===== src/rtl/datamem_pkg.sv =====
// Shared definitions for the byte-wide data memory controller.
//   MEM_DEPTH_DEF : default number of byte locations in the attached datamem
//   F3_*          : RISC-V load/store size codes (funct3)
//   S_*           : controller FSM state encodings
//   dec_t         : decoded request (byte count, sign-extend flag, error flag)
package datamem_pkg;

  localparam int MEM_DEPTH_DEF = 4096;

  localparam logic [2:0] F3_B  = 3'b000;
  localparam logic [2:0] F3_H  = 3'b001;
  localparam logic [2:0] F3_W  = 3'b010;
  localparam logic [2:0] F3_BU = 3'b100;
  localparam logic [2:0] F3_HU = 3'b101;

  localparam logic [1:0] S_IDLE  = 2'd0;
  localparam logic [1:0] S_XFER  = 2'd1;
  localparam logic [1:0] S_DRAIN = 2'd2;
  localparam logic [1:0] S_RESP  = 2'd3;

  typedef struct packed {
    logic [2:0] nbytes;  // 1, 2 or 4
    logic       sign;    // sign-extend load result
    logic       err;     // request must be rejected
  } dec_t;

endpackage


===== src/rtl/datamem_ctrl_decode.sv =====
// Combinational request decoder.
//   we, funct3, addr : raw request fields
//   dec              : byte count, sign flag, error flag (bad code, store with
//                      unsigned code, misalignment, or access past MEM_DEPTH-1)
module datamem_ctrl_decode
  import datamem_pkg::*;
#(
  parameter int MEM_DEPTH = MEM_DEPTH_DEF
) (
  input  logic        we,
  input  logic [2:0]  funct3,
  input  logic [31:0] addr,
  output dec_t        dec
);

  localparam logic [32:0] DEPTH33 = 33'(MEM_DEPTH);

  logic        bad_code;
  logic        misalign;
  logic [32:0] last_byte;

  always_comb begin
    dec      = '0;
    bad_code = 1'b0;
    dec.nbytes = 3'd1;
    case (funct3)
      F3_B:    dec.sign = 1'b1;
      F3_H:    begin dec.nbytes = 3'd2; dec.sign = 1'b1; end
      F3_W:    dec.nbytes = 3'd4;
      F3_BU:   bad_code = we;
      F3_HU:   begin dec.nbytes = 3'd2; bad_code = we; end
      default: bad_code = 1'b1;
    endcase
    misalign = ((dec.nbytes == 3'd2) && addr[0]) ||
               ((dec.nbytes == 3'd4) && (addr[1:0] != 2'b00));
    // 33-bit sum so an address near 2^32 cannot wrap into range
    last_byte = {1'b0, addr} + {30'b0, dec.nbytes} - 33'd1;
    dec.err   = bad_code || misalign || (last_byte >= DEPTH33);
  end

endmodule


===== src/rtl/datamem_ctrl.sv =====
// Load/store controller for a byte-wide datamem.
//   clk, rst                      : clock, async active-high reset
//   req_valid/ready/we/funct3/addr/wdata : request handshake and fields
//   rsp_valid/rdata/err           : one-cycle completion pulse
//   mem_address/data_in/write_en  : byte interface to datamem
//   mem_data_out                  : read byte, valid one cycle after address
// A request moves one byte per cycle in XFER. Loads need one extra DRAIN cycle
// because the last read byte arrives a cycle after its address.
module datamem_ctrl
  import datamem_pkg::*;
#(
  parameter int MEM_DEPTH = MEM_DEPTH_DEF
) (
  input  logic        clk,
  input  logic        rst,
  input  logic        req_valid,
  output logic        req_ready,
  input  logic        req_we,
  input  logic [2:0]  req_funct3,
  input  logic [31:0] req_addr,
  input  logic [31:0] req_wdata,
  output logic        rsp_valid,
  output logic [31:0] rsp_rdata,
  output logic        rsp_err,
  output logic [31:0] mem_address,
  output logic [7:0]  mem_data_in,
  output logic        mem_write_en,
  input  logic [7:0]  mem_data_out
);

  dec_t        dec;
  logic [1:0]  state;
  logic [1:0]  cnt;     // byte index being driven in XFER
  logic [1:0]  last;    // index of final byte (N-1)
  logic [31:0] addr_q;
  logic [31:0] wdata_q;
  logic [31:0] rdata_q;
  logic        we_q;
  logic        sign_q;
  logic        err_q;
  logic        in_xfer;

  datamem_ctrl_decode #(.MEM_DEPTH(MEM_DEPTH)) u_dec (
    .we     (req_we),
    .funct3 (req_funct3),
    .addr   (req_addr),
    .dec    (dec)
  );

  // rst term makes req_ready drop the instant reset is applied
  assign req_ready = (state == S_IDLE) && !rst;

  always_ff @(posedge clk or posedge rst) begin
    if (rst) begin
      state   <= S_IDLE;
      cnt     <= '0;
      last    <= '0;
      addr_q  <= '0;
      wdata_q <= '0;
      rdata_q <= '0;
      we_q    <= 1'b0;
      sign_q  <= 1'b0;
      err_q   <= 1'b0;
    end else begin
      case (state)
        S_IDLE: if (req_valid) begin
          addr_q  <= req_addr;
          wdata_q <= req_wdata;
          we_q    <= req_we;
          sign_q  <= dec.sign;
          err_q   <= dec.err;
          last    <= 2'(dec.nbytes - 3'd1);
          cnt     <= '0;
          rdata_q <= '0;
          state   <= dec.err ? S_RESP : S_XFER;
        end
        S_XFER: begin
          // byte cnt-1 was addressed last cycle and is on mem_data_out now
          if (!we_q && (cnt != 2'd0))
            rdata_q[{cnt - 2'd1, 3'b000} +: 8] <= mem_data_out;
          if (cnt == last) state <= we_q ? S_RESP : S_DRAIN;
          else             cnt   <= cnt + 2'd1;
        end
        S_DRAIN: begin
          rdata_q[{cnt, 3'b000} +: 8] <= mem_data_out;
          state <= S_RESP;
        end
        default: state <= S_IDLE;
      endcase
    end
  end

  assign in_xfer      = (state == S_XFER);
  assign mem_address  = in_xfer ? addr_q + {30'b0, cnt} : '0;
  assign mem_data_in  = in_xfer ? wdata_q[{cnt, 3'b000} +: 8] : '0;
  assign mem_write_en = in_xfer && we_q;

  assign rsp_valid = (state == S_RESP);
  assign rsp_err   = rsp_valid && err_q;

  always_comb begin
    rsp_rdata = '0;
    if (rsp_valid && !err_q && !we_q) begin
      case (last)
        2'd0:    rsp_rdata = {{24{sign_q & rdata_q[7]}},  rdata_q[7:0]};
        2'd1:    rsp_rdata = {{16{sign_q & rdata_q[15]}}, rdata_q[15:0]};
        default: rsp_rdata = rdata_q;
      endcase
    end
  end

endmodule


===== config.mk =====
export PLATFORM = asap7
export DESIGN_NAME = datamem_ctrl
export DESIGN_NICKNAME = d
export VERILOG_FILES = /design/src/rtl/datamem_pkg.sv /design/src/rtl/datamem_ctrl_decode.sv /design/src/rtl/datamem_ctrl.sv
export SDC_FILE = /design/constraint.sdc
export NUM_CORES = 1
export LEC_CHECK = 0
export BUFFER_PORTS_ARGS = -buffer_cell BUFx2_ASAP7_75t_R
export CAP_MARGIN = 20
export CORE_UTILIZATION = 35
export CORNER = TC
export CTS_BUF_LIST = BUFx16f_ASAP7_75t_R
export DETAILED_ROUTE_END_ITERATION = 8
export GPL_TIMING_DRIVEN = 0
export PLACE_DENSITY = 0.63
export SYNTH_ARGS = -nofsm -noshare
export SYNTH_HDL_FRONTEND = slang
export SYNTH_HIERARCHICAL = 1
export SYNTH_MINIMUM_KEEP_SIZE = 0
export SYNTH_SLANG_ARGS = --single-unit
export TNS_END_PERCENT = 5

===== constraint.sdc =====
# times in ps, capacitances in fF
create_clock -name clk -period 380 [get_ports clk]
set_clock_uncertainty 5 [all_clocks]
set_input_delay 0 -clock clk [delete_from_list [all_inputs] [get_ports clk]]
set_output_delay 0 -clock clk [all_outputs]
set_load 10 [all_outputs]

==> flow_summary.json, run 1 <==
{
  "grt_usage_pct": 9.25,
  "hold-worst-slack_ps": 1.95,
  "power_density_nw_per_um2": 15400,
  "critical_path_class": "register to output pin",
  "fin_ws_ps": -18.1,
  "drt_pass1_iterations": 3,
  "yosysWarnings": 33,
  "ant_nets": 0,
  "crit_fanout": 7,
  "dp_hpwl_um": 2420,
  "synthFlopType": "DFFASRHQNx1",
  "pre_cts_ws_ps": -59.2,
  "syn_inst": 909,
  "final-setup-viol-count": 19,
  "critPathRequiredTime_ps": 375,
  "r2r_slack_ps": 51,
  "start_util_pct": 35.4,
  "die_w_um": 20.3,
  "synth.distinct_cells": 40,
  "wl_m2_um": 1200,
  "post-route-period-util_pct": 105,
  "drt_wl_total_um": 3170,
  "synth.avg_cell_area_um2": 0.128,
  "final_cell_area_um2": 155,
  "utilization_pct": 47.1,
  "ys_seq_area_share_pct": 34.1,
  "violations": "negative setup slack",
  "r2r_start": "state[0]",
  "hp-class": "input pin to asynchronous set/reset pin",
  "synth_area_um2": 117,
  "start_kind": "register",
  "synth_area_leaders": "DFFASRHQNx1 (34%), OA21x2 (8.8%), NAND2x1 (6.5%)",
  "first_global_vias": 9408,
  "status": "complete, but fails checks",
  "diodes": 0,
  "place_congestion": 0.569,
  "grt_overflow": 0,
  "route.m3.wl_um": 1600,
  "dr_wl_m4_um": 276,
  "drv_slew": 0,
  "cts.sinks": 105,
  "cts-root-buf": "BUFx16f",
  "cts_buffer_depth": 2,
  "pin_count": 155,
  "worst_pin_slew_ps": 121,
  "p_leak_nw": 123,
  "drcViolationCount": 0,
  "rsz0062_at_grt": "true",
  "drtIter0Drc": 186,
  "fin_crit_ps": 398,
  "die_area_um2": 410,
  "vias": 10200,
  "rows": 67,
  "cp-end-kind": "output pin",
  "peakVddDrop_v": 0.00570,
  "synth-seq-cells": 105,
  "core_um2": 329,
  "viasPerCell": 6.97,
  "grt_pass1_wl_um": 4870,
  "yosysTopAreaCell": "DFFASRHQNx1",
  "numCtsBuffers": 9,
  "r2r_cells": 8,
  "hold_viol_final": 0,
  "io_buffers": 153,
  "nets": 1399,
  "cap_violations": 0,
  "area_growth_pct": 32.9,
  "synth_top_area_share_pct": 34.1,
  "htreeDepth": 3,
  "async_reset_ff_share_pct": 100,
  "grt_max_degree": 47,
  "crit_arrival_ps": 393,
  "max_clock_freq_mhz": 2510,
  "slew_headroom_pct": 62.2,
  "avgRoutedWirePerCell_um": 2.17,
  "nFillCells": 1754,
  "r2r_end": "addr_q[24]",
  "drive_gt1_share_pct": 46.6,
  "clock_latency_ps": 50,
  "cts_tree": "done",
  "cts.clk_slew.worst_paths_ps": 15,
  "place_area_um2": 138,
  "dieHeight_um": 20.3
}
==> where the power goes <==
group / leakage, nW / internal [mW] / switching (mW) / total [mW]
Clock: 5.56 / 0.175 / 0.147 / 0.323
Combinational: 98.4 / 0.645 / 0.747 / 1.39
Sequential: 18.6 / 0.535 / 0.138 / 0.674
==> sequential cells by signal, summed over array words and instances, names as in the netlist <==
| signal | count |
|---|---|
| addr_q | 32 |
| cnt | 2 |
| err_q | 1 |
| last | 2 |
| rdata_q | 32 |
| sign_q | 1 |
| state | 2 |
| wdata_q | 32 |
| we_q | 1 |
==> final cells by class <==
cell class / count / area, um^2 / share of cell area [%]
multi-input cells: 647 / 68.1 / 43.9
tie cells: 105 / 4.59 / 2.96
clock inverters: 7 / 1.18 / 0.762
inverters: 89 / 3.94 / 2.54
plain buffers: 65 / 5.72 / 3.69
repair buffers: 297 / 24.8 / 16.0
well taps: 134 / 3.91 / 2.52
flip-flops and latches: 105 / 39.8 / 25.7
clock buffers: 9 / 2.89 / 1.86
==> per-stage QoR <==
step / std cells / total power, mW / setup TNS [ps]
after detailed placement: 1302 / 1.91 / -1016
after CTS: 1456 / 2.38 / -384
after global placement: 1300 / 1.91 / -1476
after floorplan: 1013 / 1.70 / -8.55
after global routing: 1458 / 2.46 / -292
final: 1458 / 2.39 / -128
==> worst max-delay path, stage by stage, from the launching register on <==
cell	delay, ps
DFFASRHQNx1	68
OR2x2	33
FAx1	25
INVx2	18
OR4x2	57
OR3x1	36
BUFx6f	22
OR3x1	31
AND3x4	31
BUFx12f	20
==> cell usage in the layout, fill, tap and decap left out, types with 2 or more instances in the layout <==
cell         synthesis  final
INVx2                0      2
AND4x1              13     13
AO221x1              2      2
NAND2x1             87     87
OR4x2                1      2
OR3x1               56     55
TIEHIx1              1    105
BUFx12f              0      8
OAI22x1              3      3
OR2x2               23     23
AO32x1              13     13
AOI21x1             20     20
AOI22x1              2      2
INVx1               89     87
AOI211x1             3      3
BUFx4f               2      2
AND2x2              40     34
OA21x2             100    100
AND5x1               5      5
BUFx16f              0     10
AND3x1              34     28
BUFx3                5     17
AND3x2               3      8
AO22x1              36     36
XOR2x2              23     23
OA211x2             22     22
NOR3x1               4      4
OAI21x1             19     19
DFFASRHQNx1        105    105
AND2x4               0      6
OR5x1               10     10
BUFx2               56    310
XNOR2x2             12     12
AO31x2               2      2
NOR2x1              50     50
OA31x2               2      2
BUFx6f               4     23
AO21x1              28     28
OR4x1               29     28
==> worst max path at each step <==
stage / from / endpoint / depth (start not counted) / slack [ps]
after floorplan: req_addr[13] / state[1] / 12 / -4
after global placement: req_addr[13] / state[1] / 13 / -62
after detailed placement: cnt[0] / mem_address[30] / 11 / -59
after CTS: cnt[0] / mem_address[23] / 10 / -28
after global routing: cnt[0] / mem_address[23] / 9 / -26
final: cnt[0] / mem_address[23] / 9 / -18
==> metal layers <==
metal | global-route usage [%] | vias up | part of all wire, %
M4 | 2.15 | 92 | 8.7
M3 | 19.6 | 600 | 51
M1 | - | 3870 | -
M7 | 0 | - | 0
M2 | 20.9 | 5606 | 38
M5 | 2.03 | 0 | 2.9
M6 | 0 | 0 | 0
==> Yosys cell counts, types with 22 or more instances <==
cell type and count:
DFFASRHQNx1 105, OA21x2 100, INVx1 89, NAND2x1 87
BUFx2 56, OR3x1 56, NOR2x1 50, AND2x2 40
AO22x1 36, AND3x1 34, OR4x1 29, AO21x1 28
OR2x2 23, XOR2x2 23, OA211x2 22
==> repair_timing <==
item,in CTS,in global routing
endpoints found under the setup margin,30,27
pin swaps,15,9
hold buffers,131,0
endpoints found under the hold margin,127,0
gates resized for setup,84,2
setup buffers,8,3
==> cells by family (layout without fill, tap and decap cells) <==
family	after synthesis	in the layout	share of synthesized area, %
xor gates and xnor gates	36	36	4.96
and+or+nand+nor	356	356	28.0
DFF	105	105	34.1
AOI/OAI and AO/OA	254	254	24.8
buffers and inverters	156	467	7.92
adders and majority gates	1	1	0.175
other	1	105	0.0375
(Power assumes the default switching activity.)
==> run 2, diff against run 1 <==
Settings changed: CTS_BUF_LIST BUFx16f_ASAP7_75t_R to BUFx8_ASAP7_75t_R, SKIP_CTS_REPAIR_TIMING from default to 1.
==> run 2 against run 1 <==
Compared with the run above:
- via count grew 3.6%
- global-route usage decreased by 0.47 points
- final area is 2.6% higher
- sequential power barely moved
- the flow finishes with violations (negative hold slack, negative setup slack)
- sequential share of layout area shrank 0.65 points
- routed wire length grew 1.8%
- combinational power is 5% higher
- largest power group unchanged
- clock power shrank 28%
- critical path type unchanged
- cell count up 4.7%
- worst hold slack got worse by 3.0 ps
- first-iteration DRC count shrank 3.8%
- count of clock-buffer cells in the layout is 1 higher
- critical endpoint is now mem_address[13]
==> flow_summary.json, run 2 (synthesized netlist as in run 1, its figures left out) <==
{
  "status": "complete, but fails checks",
  "slowest_delay_ps": 73,
  "fin_ws_ps": -46.5,
  "cap_violations": 0,
  "max_clock_freq_mhz": 2340,
  "final_common_cell": "BUFx2",
  "r2r_end": "addr_q[23]",
  "most-common-layout-cells": "BUFx2 (377), DFFASRHQNx1 (105), TIEHIx1 (105)",
  "grt_pass1_wl_um": 4580,
  "dp_hpwl_um": 2420,
  "ant_nets": 0,
  "cpMostUsedCell": "BUFx6f",
  "final-setup-viol-count": 26,
  "area_growth_pct": 36.3,
  "nFillCells": 1735,
  "diodes": 0,
  "cts.sinks": 105,
  "slowest_stage": "DFFASRHQNx1",
  "violations": "negative hold slack, negative setup slack",
  "r2r_start": "state[0]",
  "r2r_cells": 8,
  "cts_tree": "done",
  "cts.clk_slew.worst_paths_ps": 21,
  "avgRoutedWirePerCell_um": 2.11,
  "numCtsBuffers": 9,
  "hold-worst-slack_ps": -1.05,
  "nets": 1468,
  "grt_max_degree": 47,
  "die_w_um": 20.3,
  "place_congestion": 0.569,
  "viasPerCell": 6.90,
  "p_leak_nw": 126,
  "cp.depth": 10,
  "hold_path_depth": 4,
  "htreeDepth": 3,
  "crit_fanout": 8,
  "crit_arrival_ps": 422,
  "peakVddDrop_v": 0.00458,
  "critical_path_class": "register to output pin",
  "dieHeight_um": 20.3,
  "power_density_nw_per_um2": 14900,
  "rows": 67,
  "min_from": "req_funct3[1]",
  "cts-root-buf": "BUFx8",
  "start_kind": "register",
  "r2r_slack_ps": 42,
  "hp-class": "input pin to register",
  "core_um2": 329,
  "rsz0062_at_grt": "true",
  "clock_latency_ps": 57,
  "pin_count": 155,
  "hold_end": "sign_q",
  "post-route-period-util_pct": 112,
  "start_util_pct": 35.4,
  "die_area_um2": 410,
  "drv_slew": 0,
  "top_regs": "addr_q (32), rdata_q (32), wdata_q (32)",
  "drcViolationCount": 0,
  "io_buffers": 153,
  "grt_overflow": 0,
  "first_global_vias": 8582,
  "slew_headroom_pct": 72.2,
  "cts_buffer_depth": 2,
  "drt_wl_total_um": 3230,
  "crit_path_cell_trace": "BUFx6f, OR2x2, FAx1, INVx2, OR3x2, BUFx6f, OR3x1, XOR2x2, AND2x4, BUFx6f",
  "grt_usage_pct": 8.78,
  "vias": 10500,
  "hold_viol_final": 1,
  "critPathRequiredTime_ps": 375,
  "fin_crit_ps": 427,
  "drive_gt1_share_pct": 49.3,
  "cp_num_buf_inv": 4,
  "worst_pin_slew_ps": 89.1,
  "drt_pass1_iterations": 4,
  "pre_cts_ws_ps": -59.2,
  "cp-end-kind": "output pin",
  "utilization_pct": 48.3,
  "drtIter0Drc": 179,
  "crit_family": "simple AND/OR/NAND/NOR gates"
}
==> run 2: changes by cell type in the layout (fill, tap and decap cells not counted), sizes merged <==
| cell | before | now |
|---|---|---|
| INV | 94 | 93 |
| BUF | 371 | 441 |
==> run 2: area by class of cell <==
class | instances | area, um^2 | share of cell area, %
Tap cell | 134 | 3.91 | 2.46
Sequential cell | 105 | 39.8 | 25.0
Clock inverter | 6 | 1.12 | 0.706
Clock buffer | 10 | 1.75 | 1.10
Timing Repair Buffer | 365 | 29.9 | 18.8
Multi-Input combinational cell | 647 | 68.1 | 42.8
Buffer | 66 | 5.86 | 3.69
Tie cell | 105 | 4.59 | 2.89
Inverter | 89 | 3.95 | 2.49
==> run 2: how the worst max path moves through the flow <==
stage | from | to | slack [ps]
final | cnt[0] | mem_address[13] | -47
after detailed placement | cnt[0] | mem_address[30] | -59
after global placement | req_addr[13] | state[1] | -62
after global routing | cnt[0] | mem_address[23] | -58
after CTS | cnt[0] | mem_address[30] | -126
after floorplan | req_addr[13] | state[1] | -4
==> run 2: per-stage QoR <==
stage / cell area, um^2 / TNS, ps / total power [mW] / cells / hold WS (ps)
after floorplan: 122 / -8.55 / 1.70 / 1013 / 2.90
after global placement: 137 / -1476 / 1.91 / 1300 / 22.4
after detailed placement: 138 / -1016 / 1.91 / 1302 / 22.4
after CTS: 141 / -2676 / 2.14 / 1318 / -43.5
after global routing: 159 / -1158 / 2.44 / 1527 / -0.151
final: 159 / -865 / 2.37 / 1527 / -1.05
==> run 2: where the power goes <==
part	internal, mW	switching [mW]	total (mW)
combinational	0.698	0.764	1.46
sequential	0.532	0.140	0.673
clock	0.102	0.130	0.232
==> run 2: metal layers <==
layer | GRT usage [%] | vias to the layer above | part of all wire [%] | routed length [um]
M7 | 0 | - | 0 | 0
M6 | 0 | 0 | 0 | 0
M5 | 1.81 | 2 | 2.9 | 92
M4 | 2.01 | 90 | 9.2 | 298
M3 | 18.4 | 661 | 51 | 1650
M2 | 20.3 | 5775 | 37 | 1190
M1 | - | 4008 | - | -
==> run 2: tightest hold or removal path: cells and delay by family <==
kind / cells / cell delay (ps)
compound gates: 1 / 16
buf+inv: 1 / 21
simple gates: 2 / 39
==> run 3, diff against run 2 <==
Settings changed: SETUP_SLACK_MARGIN from default to 40.0.
==> run 3 against run 2 <==
Compared with the run above:
- the flow still finishes with violations (negative hold slack, negative setup slack)
- global-route usage did not move
- count of clock-buffer cells in the layout did not move
- critical path depth rose by 1
- largest cell class unchanged
- die area did not move
- final area rose by 0.67%
- sequential share of layout area fell by 0.17 points
- routed wire length rose by 0.12%
- critical endpoint is now mem_address[23]
- critical path type unchanged
==> flow_summary.json, run 3 (synthesized netlist as in run 1, its figures left out) <==
{
  "critPathRequiredTime_ps": 375,
  "utilization_pct": 48.6,
  "grt_overflow": 0,
  "fin_crit_ps": 447,
  "cp-end-kind": "output pin",
  "worst_pin_slew_ps": 89.7,
  "slew_headroom_pct": 72.0,
  "die_area_um2": 410,
  "diodes": 0,
  "p_int_mw": 1.34,
  "cap_violations": 0,
  "min_from": "req_funct3[1]",
  "ant_nets": 0,
  "post-route-period-util_pct": 118,
  "start_kind": "register",
  "violations": "negative hold slack, negative setup slack",
  "critical_path_class": "register to output pin",
  "drcViolationCount": 0,
  "crit_fanout": 7,
  "hold_viol_final": 1,
  "power_density_nw_per_um2": 14900,
  "r2r_start": "state[0]",
  "clock_latency_ps": 57,
  "cts.clk_slew.worst_paths_ps": 21,
  "pwr-share-seq_pct": 28.3,
  "drtIter0Drc": 187,
  "place_congestion": 0.569,
  "switching_share_pct": 43.5,
  "dieHeight_um": 20.3,
  "hold-worst-slack_ps": -0.738,
  "pin_count": 155,
  "core_um2": 329,
  "cts-root-buf": "BUFx8",
  "drive_gt1_share_pct": 49.6,
  "io_buffers": 153,
  "grt_max_degree": 47,
  "p_comb_share_pct": 62.0,
  "rows": 67,
  "status": "complete, but fails checks",
  "pre_cts_ws_ps": -59.2,
  "dp_hpwl_um": 2420,
  "drv_slew": 0,
  "htreeDepth": 3,
  "hp-class": "input pin to register",
  "die_w_um": 20.3,
  "nFillCells": 1738,
  "max_clock_freq_mhz": 2230,
  "crit_start": "cnt[0]",
  "grt_usage_pct": 8.78,
  "cts.sinks": 105,
  "viasPerCell": 6.89,
  "drt_wl_total_um": 3230,
  "p_leak_nw": 128,
  "fin_ws_ps": -67.5,
  "rsz0062_at_grt": "true",
  "area_growth_pct": 37.2,
  "nets": 1470,
  "numCtsBuffers": 9,
  "drt_pass1_iterations": 4,
  "power_switching_mw": 1.04,
  "start_util_pct": 35.4,
  "first_global_vias": 8582,
  "cts_tree": "done",
  "crit_arrival_ps": 442,
  "peakVddDrop_v": 0.00459,
  "cts_buffer_depth": 2,
  "top_regs": "addr_q (32), rdata_q (32), wdata_q (32)",
  "final_common_cell": "BUFx2",
  "grt_pass1_wl_um": 4580,
  "most-common-layout-cells": "BUFx2 (357), DFFASRHQNx1 (105), TIEHIx1 (105)",
  "final-setup-viol-count": 27,
  "vias": 10500,
  "clkPwrFrac_pct": 9.7,
  "avgRoutedWirePerCell_um": 2.11
}
==> run 3: layout make-up <==
type | instances | area [um^2] | area share, %
plain buffers | 67 | 6.28 | 3.93
tie cells | 105 | 4.59 | 2.87
multi-input cells | 647 | 68.1 | 42.6
clock buffers | 10 | 1.75 | 1.09
flip-flops and latches | 105 | 39.8 | 24.9
repair buffers | 366 | 30.5 | 19.0
clock inverters | 6 | 1.12 | 0.702
well taps | 134 | 3.91 | 2.44
inverters | 89 | 3.95 | 2.47
==> run 3: power groups by stage <==
stage	sequential, mW	clock, mW	combinational, mW
2_1_floorplan	0.658	0	1.04
3_3_place_gp	0.680	0	1.23
3_5_place_dp	0.679	0	1.24
4_1_cts	0.670	0.234	1.24
5_1_grt	0.681	0.242	1.53
6_report	0.673	0.232	1.47
==> run 3: routing by layer <==
metal	track usage [%]	share of wire (%)	up-vias	routed length, um
M5	1.81	2.9	0	93
M7	0	0	-	0
M6	0	0	0	0
M4	2.01	8.9	92	289
M1	-	-	4012	-
M3	18.4	51	637	1660
M2	20.3	37	5791	1190
==> run 3: final timing paths <==
| kind | cells past startpoint | slack (ps) | endpoint |
|---|---|---|---|
| max in group asynchronous | 6 | 272 | rdata_q[20] |
| min in group asynchronous | 5 | 7 | wdata_q[1] |
| hold / removal | 4 | -0.7 | sign_q |
| hold reg to reg | 2 | 63 | rdata_q[5] |
| setup / recovery | 11 | -67 | mem_address[23] |
| setup reg to reg | 7 | 49 | addr_q[19] |
==> run 3: per-stage QoR <==
step / hold WS (ps) / total power [mW] / area (um^2) / std cells / setup TNS [ps]
global route: -0.151 / 2.45 / 160 / 1529 / -1652
global placement: 22.4 / 1.91 / 137 / 1300 / -1476
finish: -0.738 / 2.38 / 160 / 1529 / -1386
floorplan: 2.90 / 1.70 / 122 / 1013 / -8.55
CTS: -43.5 / 2.14 / 141 / 1318 / -2676
detailed placement: 22.4 / 1.91 / 138 / 1302 / -1016
==> run 3: worst max-delay path, stage by stage (launching register included) <==
cell and delay [ps]:
DFFASRHQNx1 74, BUFx6f 29, BUFx12f 18, OR2x2 25, FAx1 25, INVx2 18, OR4x2 54, OR3x1 36
BUFx6f 23, OR3x1 31, AND3x4 29, BUFx12f 20
